==> config.mk <==
export PLATFORM = ihp-sg13g2
export DESIGN_NAME = serial_hsub_flat
export DESIGN_NICKNAME = d
export VERILOG_FILES = /design/src/rtl/serial_hsub_if.sv /design/src/rtl/serial_hsub.sv /design/src/flat_wrapper.sv
export SDC_FILE = /design/constraint.sdc
export NUM_CORES = 1
export LEC_CHECK = 0
export BUFFER_PORTS_ARGS = -buffer_cell sg13g2_buf_2
export CAP_MARGIN = 20
export CORE_UTILIZATION = 30
export CTS_BUF_LIST = sg13g2_buf_8
export DETAILED_ROUTE_END_ITERATION = 8
export PLACE_DENSITY = 0.49
export SYNTH_ARGS = -nofsm -noshare
export SYNTH_HDL_FRONTEND = slang
export SYNTH_SLANG_ARGS = --single-unit
==> constraint.sdc <==
create_clock -name clk -period 1.5 [get_ports clk]
set_input_delay 0 -clock clk [delete_from_list [all_inputs] [get_ports clk]]
set_output_delay 0 -clock clk [all_outputs]
set_load 0.05 [all_outputs]
==> src/rtl/serial_hsub_if.sv <==
// Start/done operand and result bundle for the bit-serial subtractor.
// The master drives the request and operands; the slave returns status and result.
interface serial_hsub_if #(
   parameter int WIDTH = 8
);
   // Handshake: start is taken only while the slave is idle. It has no valid/ready
   // pair. busy is high while bits are processed. done pulses for one cycle, and
   // diff/bout hold from that pulse until the next completion or reset.
   logic             start;
   logic [WIDTH-1:0] a;
   logic [WIDTH-1:0] b;
   logic             busy;
   logic             done;
   logic [WIDTH-1:0] diff;
   logic             bout;

   modport master (
      output start, a, b,
      input  busy, done, diff, bout
   );

   modport slave (
      input  start, a, b,
      output busy, done, diff, bout
   );
endinterface

==> src/rtl/serial_hsub.sv <==
// Bit-serial subtractor: diff = a - b mod 2^WIDTH, LSB first, one bit per clock,
// built from two cascaded half-subtractor cells with a registered borrow.
module serial_hsub #(
   parameter int WIDTH = 8
) (
   input  logic       clk,
   input  logic       rst_n,
   serial_hsub_if.slave bus,
   output logic [1:0] o_dbg_state
);
   localparam int CNT_W = $clog2(WIDTH) + 1;
   localparam logic [CNT_W-1:0] LAST_BIT = CNT_W'(WIDTH - 1);

   typedef enum logic [1:0] {
      S_IDLE = 2'd0,
      S_RUN  = 2'd1,
      S_DONE = 2'd2
   } state_t;

   state_t           r_state;
   logic [WIDTH-1:0] r_a_sh;
   logic [WIDTH-1:0] r_b_sh;
   logic [WIDTH-1:0] r_res;
   logic [CNT_W-1:0] r_cnt;
   logic             r_br;
   logic             r_busy;
   logic             r_done;
   logic [WIDTH-1:0] r_diff;
   logic             r_bout;

   logic w_a0, w_b0;
   logic w_hs1_d, w_hs1_b;
   logic w_d, w_hs2_b;
   logic w_br_next;

   // First cell subtracts b from a; the second subtracts the incoming borrow.
   assign w_a0      = r_a_sh[0];
   assign w_b0      = r_b_sh[0];
   assign w_hs1_d   = w_a0 ^ w_b0;
   assign w_hs1_b   = ~w_a0 & w_b0;
   assign w_d       = w_hs1_d ^ r_br;
   assign w_hs2_b   = ~w_hs1_d & r_br;
   assign w_br_next = w_hs1_b | w_hs2_b;

   always_ff @(posedge clk or negedge rst_n) begin
      if (!rst_n) begin
         r_state <= S_IDLE;
         r_a_sh  <= '0;
         r_b_sh  <= '0;
         r_res   <= '0;
         r_cnt   <= '0;
         r_br    <= 1'b0;
         r_busy  <= 1'b0;
         r_done  <= 1'b0;
         r_diff  <= '0;
         r_bout  <= 1'b0;
      end else begin
         case (r_state)
            S_IDLE: begin
               r_done <= 1'b0;
               if (bus.start) begin
                  r_a_sh  <= bus.a;
                  r_b_sh  <= bus.b;
                  r_br    <= 1'b0;
                  r_cnt   <= '0;
                  r_busy  <= 1'b1;
                  r_state <= S_RUN;
               end
            end
            S_RUN: begin
               r_res  <= {w_d, r_res[WIDTH-1:1]};
               r_a_sh <= r_a_sh >> 1;
               r_b_sh <= r_b_sh >> 1;
               r_br   <= w_br_next;
               r_cnt  <= r_cnt + 1'b1;
               if (r_cnt == LAST_BIT) begin
                  // The last bit goes straight into diff rather than through r_res.
                  r_diff  <= {w_d, r_res[WIDTH-1:1]};
                  r_bout  <= w_br_next;
                  r_busy  <= 1'b0;
                  r_done  <= 1'b1;
                  r_state <= S_DONE;
               end
            end
            S_DONE: begin
               r_done  <= 1'b0;
               r_state <= S_IDLE;
            end
            default: begin
               r_busy  <= 1'b0;
               r_done  <= 1'b0;
               r_state <= S_IDLE;
            end
         endcase
      end
   end

   assign bus.busy    = r_busy;
   assign bus.done    = r_done;
   assign bus.diff    = r_diff;
   assign bus.bout    = r_bout;
   assign o_dbg_state = r_state;
endmodule

==> src/flat_wrapper.sv <==
// flat-port wrapper written by rule: the top's interface ports become plain ports
module serial_hsub_flat 
#(
   parameter int WIDTH = 8
)
  (clk, rst_n, o_dbg_state, bus_start, bus_a, bus_b, bus_busy, bus_done, bus_diff, bus_bout);
  serial_hsub_if #(.WIDTH(WIDTH)) bus_i ();
  input  logic clk;
  input  logic rst_n;
  output logic [1:0] o_dbg_state;
  input wire logic [$bits(bus_i.start)-1:0] bus_start;
  input wire logic [$bits(bus_i.a)-1:0] bus_a;
  input wire logic [$bits(bus_i.b)-1:0] bus_b;
  output wire logic [$bits(bus_i.busy)-1:0] bus_busy;
  output wire logic [$bits(bus_i.done)-1:0] bus_done;
  output wire logic [$bits(bus_i.diff)-1:0] bus_diff;
  output wire logic [$bits(bus_i.bout)-1:0] bus_bout;
  assign bus_i.start = bus_start;
  assign bus_i.a = bus_a;
  assign bus_i.b = bus_b;
  assign bus_busy = bus_i.busy;
  assign bus_done = bus_i.done;
  assign bus_diff = bus_i.diff;
  assign bus_bout = bus_i.bout;
  serial_hsub #(.WIDTH(WIDTH)) u_core (.clk(clk), .rst_n(rst_n), .bus(bus_i), .o_dbg_state(o_dbg_state));
endmodule
==> qor.json <==
{
  "outcome": {
    "status": "finished, final reports clean"
  },
  "clock_network": {
    "clkTransAtPathRegs_ns": 0.03,
    "cts.root.buffer_cell": "buf_8",
    "numClockSinks": 41,
    "cts_hold_buf": 0,
    "cts_resized": 0,
    "cts_setup_buffers": 0,
    "h-tree-depth": 3,
    "tritoncts_clock_tree": "done",
    "cts.path.max_buffers": 2,
    "cts_made_buffers": 9,
    "clkLatencyLatePin_ns": 0.17
  },
  "final_layout": {
    "syn2layout_area_growth_pct": 16.6,
    "num_antenna_cells": 0,
    "layout_nets": 223,
    "final_layout_size_suffix_gt1_share_pct": 22.5,
    "final_util_pct": 35.9
  },
  "floorplanning": {
    "io_pins": 32,
    "start_util_pct": 30.8,
    "core_area_um2": 10600,
    "chipHeight_um": 139,
    "design.die.area_um2": 19400,
    "die_width_um": 139,
    "num_rows": 27,
    "count_of_inserted_tapcells": 0
  },
  "critical_path": {
    "regToRegStartpoint": "u_core.o_dbg_state[0]",
    "start_kind": "flop",
    "worst_setup_path_startpoint": "u_core.o_dbg_state[0]",
    "reg2reg_to": "u_core.r_a_sh[6]",
    "crit_fanout": 8,
    "crit_path_end_kind": "flop",
    "worst-endpoint-required_ns": 1.55,
    "worst-endpoint-arrival_ns": 1.28,
    "reg2regPathDepth": 6,
    "rrSetupSlack_ns": 0.27,
    "critPathKind": "reg -> reg"
  },
  "synthesis": {
    "syn-instance-count": 154,
    "yosys.cell_types.count": 20,
    "ys_seq_elements": 41,
    "synth_area_per_cell_um2": 21.2,
    "synthesis.yosys.warnings": 1,
    "proportion_of_synthesized_chip_area_in_sequential_cells_pct": 61.7,
    "synth_nets": 173,
    "synthesis.area_um2": 3260
  },
  "route": {
    "wl_metal4_um": 106,
    "routed_wl_mm": 5.98,
    "wl_metal3_mm": 2.96,
    "num_vias": 1356,
    "wl_per_cell_um": 28.6,
    "detail_route.drc_violations": 0,
    "metal2_length_mm": 2.91,
    "dr.pass1.iters": 4,
    "drt_iter0_markers": 58,
    "routed_via_density": 6.49,
    "antenna_violating_nets_post_route": 0
  },
  "global_routing": {
    "grt_start_max_net_pins": 9,
    "grt_overflow_total": 0,
    "grt_pass1_vias": 1420,
    "grt_util_all_layers_pct": 4.44,
    "antenna_found_initial": 0,
    "grt_pass1_wl_mm": 9.40
  },
  "pwr": {
    "p_clk_share_pct": 18.1,
    "power_switching_w": 0.00113,
    "power.static_leakage_nw": 443,
    "power.switching_fraction_pct": 27.0,
    "p_per_area_nw_per_um2": 1100,
    "p_seq_share_pct": 56.4,
    "power_report.internal_total_w": 0.00304,
    "combinationalPowerShare_pct": 25.5,
    "maximum_vdd_drop_mv": 7.33
  },
  "min_path": {
    "holdCritPathClass": "in -> reg",
    "timing.hold.worst_endpoint": "u_core.r_a_sh[0]",
    "worstHoldStart": "bus_a[0]",
    "timing.hold.worst_path_depth": 3
  },
  "sta": {
    "timing.final.setup_violations": 0,
    "period_needed_ns": 1.23,
    "finalCritPeriodShare_pct": 82.0,
    "finalHoldViolations": 0,
    "max_freq_mhz": 813,
    "relSlewSlack_pct": 88.7,
    "tightestPinTransition_ns": 0.283,
    "finClkSkew_ns": 0.00378,
    "drv_fanout": 0,
    "tns_ns": 0,
    "final_max_slew_viol_count": 0,
    "rsz0062_at_grt": "no"
  },
  "place": {
    "numPortBuffers": 31,
    "place_hpwl_mm": 4.49,
    "place_congestion": 0.499
  },
  "run": {
    "maxCapViolCount": 0
  }
}
## metrics by stage
step                instance area, um2  cells  hold WS [ns]  total power [W]  worst slack (ns)
floorplan                         3260    154        0.0970          0.00313             0.326
global placement                  3550    193         0.208          0.00341             0.309
detailed placement                3550    193         0.215          0.00344             0.259
CTS                               3800    209        0.0291          0.00420             0.262
global route                      3800    209        0.0355          0.00437             0.155
finish                            3800    209        0.0422          0.00416             0.270
## cells by family after synthesis
kind of cell	count (synthesis)	share of synthesized area, %
compound gates	53	16.5
mux	17	9.47
buf+inv	13	4.68
flops	41	61.7
simple gates	28	6.85
xor+xnor	2	0.891
## cells in the final DEF, fill, tap and decap left out, types with 3 or more instances in the layout
master	instances
a21o_1	3
a21oi_1	3
buf_2	34
mux2_1	17
buf_8	9
inv_1	11
dfrbpq_1	41
nor2_1	6
nand2_1	14
buf_1	13
a22oi_1	25
o21ai_1	22
## power by group through the flow
stage	Combinational [W]	Sequential (W)	Clock, W
final	0.00106	0.00235	0.000752
after global routing	0.00116	0.00240	0.000813
after CTS	0.00108	0.00236	0.000769
after detailed placement	0.00107	0.00236	0
after global placement	0.00105	0.00235	0
after floorplan	0.000601	0.00253	0
## layout make-up
cell class	instances	area, um2
flip-flops and latches	41	2010
multi-input cells	100	1100
fillers	681	6780
repair buffers	47	403
clock buffers	9	212
inverters	5	39.9
clock inverters	7	38.1
## sequential cells by signal, summed over array words and instances, names as in the netlist
name                count
u_core.bus.bout         1
u_core.bus.busy         1
u_core.bus.diff         8
u_core.bus.done         1
u_core.o_dbg_state      2
u_core.r_a_sh           8
u_core.r_b_sh           8
u_core.r_br             1
u_core.r_cnt            4
u_core.r_res            7
## worst max-delay path, stage by stage, from the launching register on
cell and delay [ns]:
dfrbpq_1 0.31, buf_1 0.22, buf_1 0.21, buf_2 0.17
nor2b_1 0.05, a22oi_1 0.08, o21ai_1 0.06
## Yosys cell counts
master | instances | area, um2
nand2_1 | 14 | 102
inv_1 | 4 | 21.8
and2_2 | 1 | 10.9
buf_1 | 6 | 43.5
nand2b_1 | 2 | 18.1
a21oi_1 | 3 | 27.2
inv_8 | 1 | 18.1
nor2_2 | 2 | 21.8
buf_16 | 1 | 45.4
nand3_1 | 1 | 9.07
a22oi_1 | 25 | 271
and2_1 | 1 | 9.07
o21ai_1 | 22 | 200
mux2_1 | 17 | 308
xnor2_1 | 2 | 29.0
dfrbpq_1 | 41 | 2010
a21o_1 | 3 | 38.1
buf_8 | 1 | 23.6
nor2b_1 | 1 | 9.07
nor2_1 | 6 | 43.5
## worst max-delay path by stage
stage	to	slack [ns]	cells after the start
after detailed placement	u_core.r_b_sh[5]	0.26	5
after CTS	u_core.r_b_sh[5]	0.26	5
final	u_core.r_a_sh[6]	0.27	6
after global placement	u_core.r_b_sh[5]	0.31	5
after global routing	u_core.r_a_sh[6]	0.16	6
after floorplan	u_core.bus.bout	0.33	6
## per-layer routing
metal / up-vias / GRT usage (%) / share of wire, %
Metal1: 696 / - / -
Metal2: 635 / 9.94 / 49
Metal3: 25 / 7.93 / 50
Metal4: 0 / 0.121 / 1.8
Metal5: - / 0 / 0
Power figures use the tool's default switching activity.
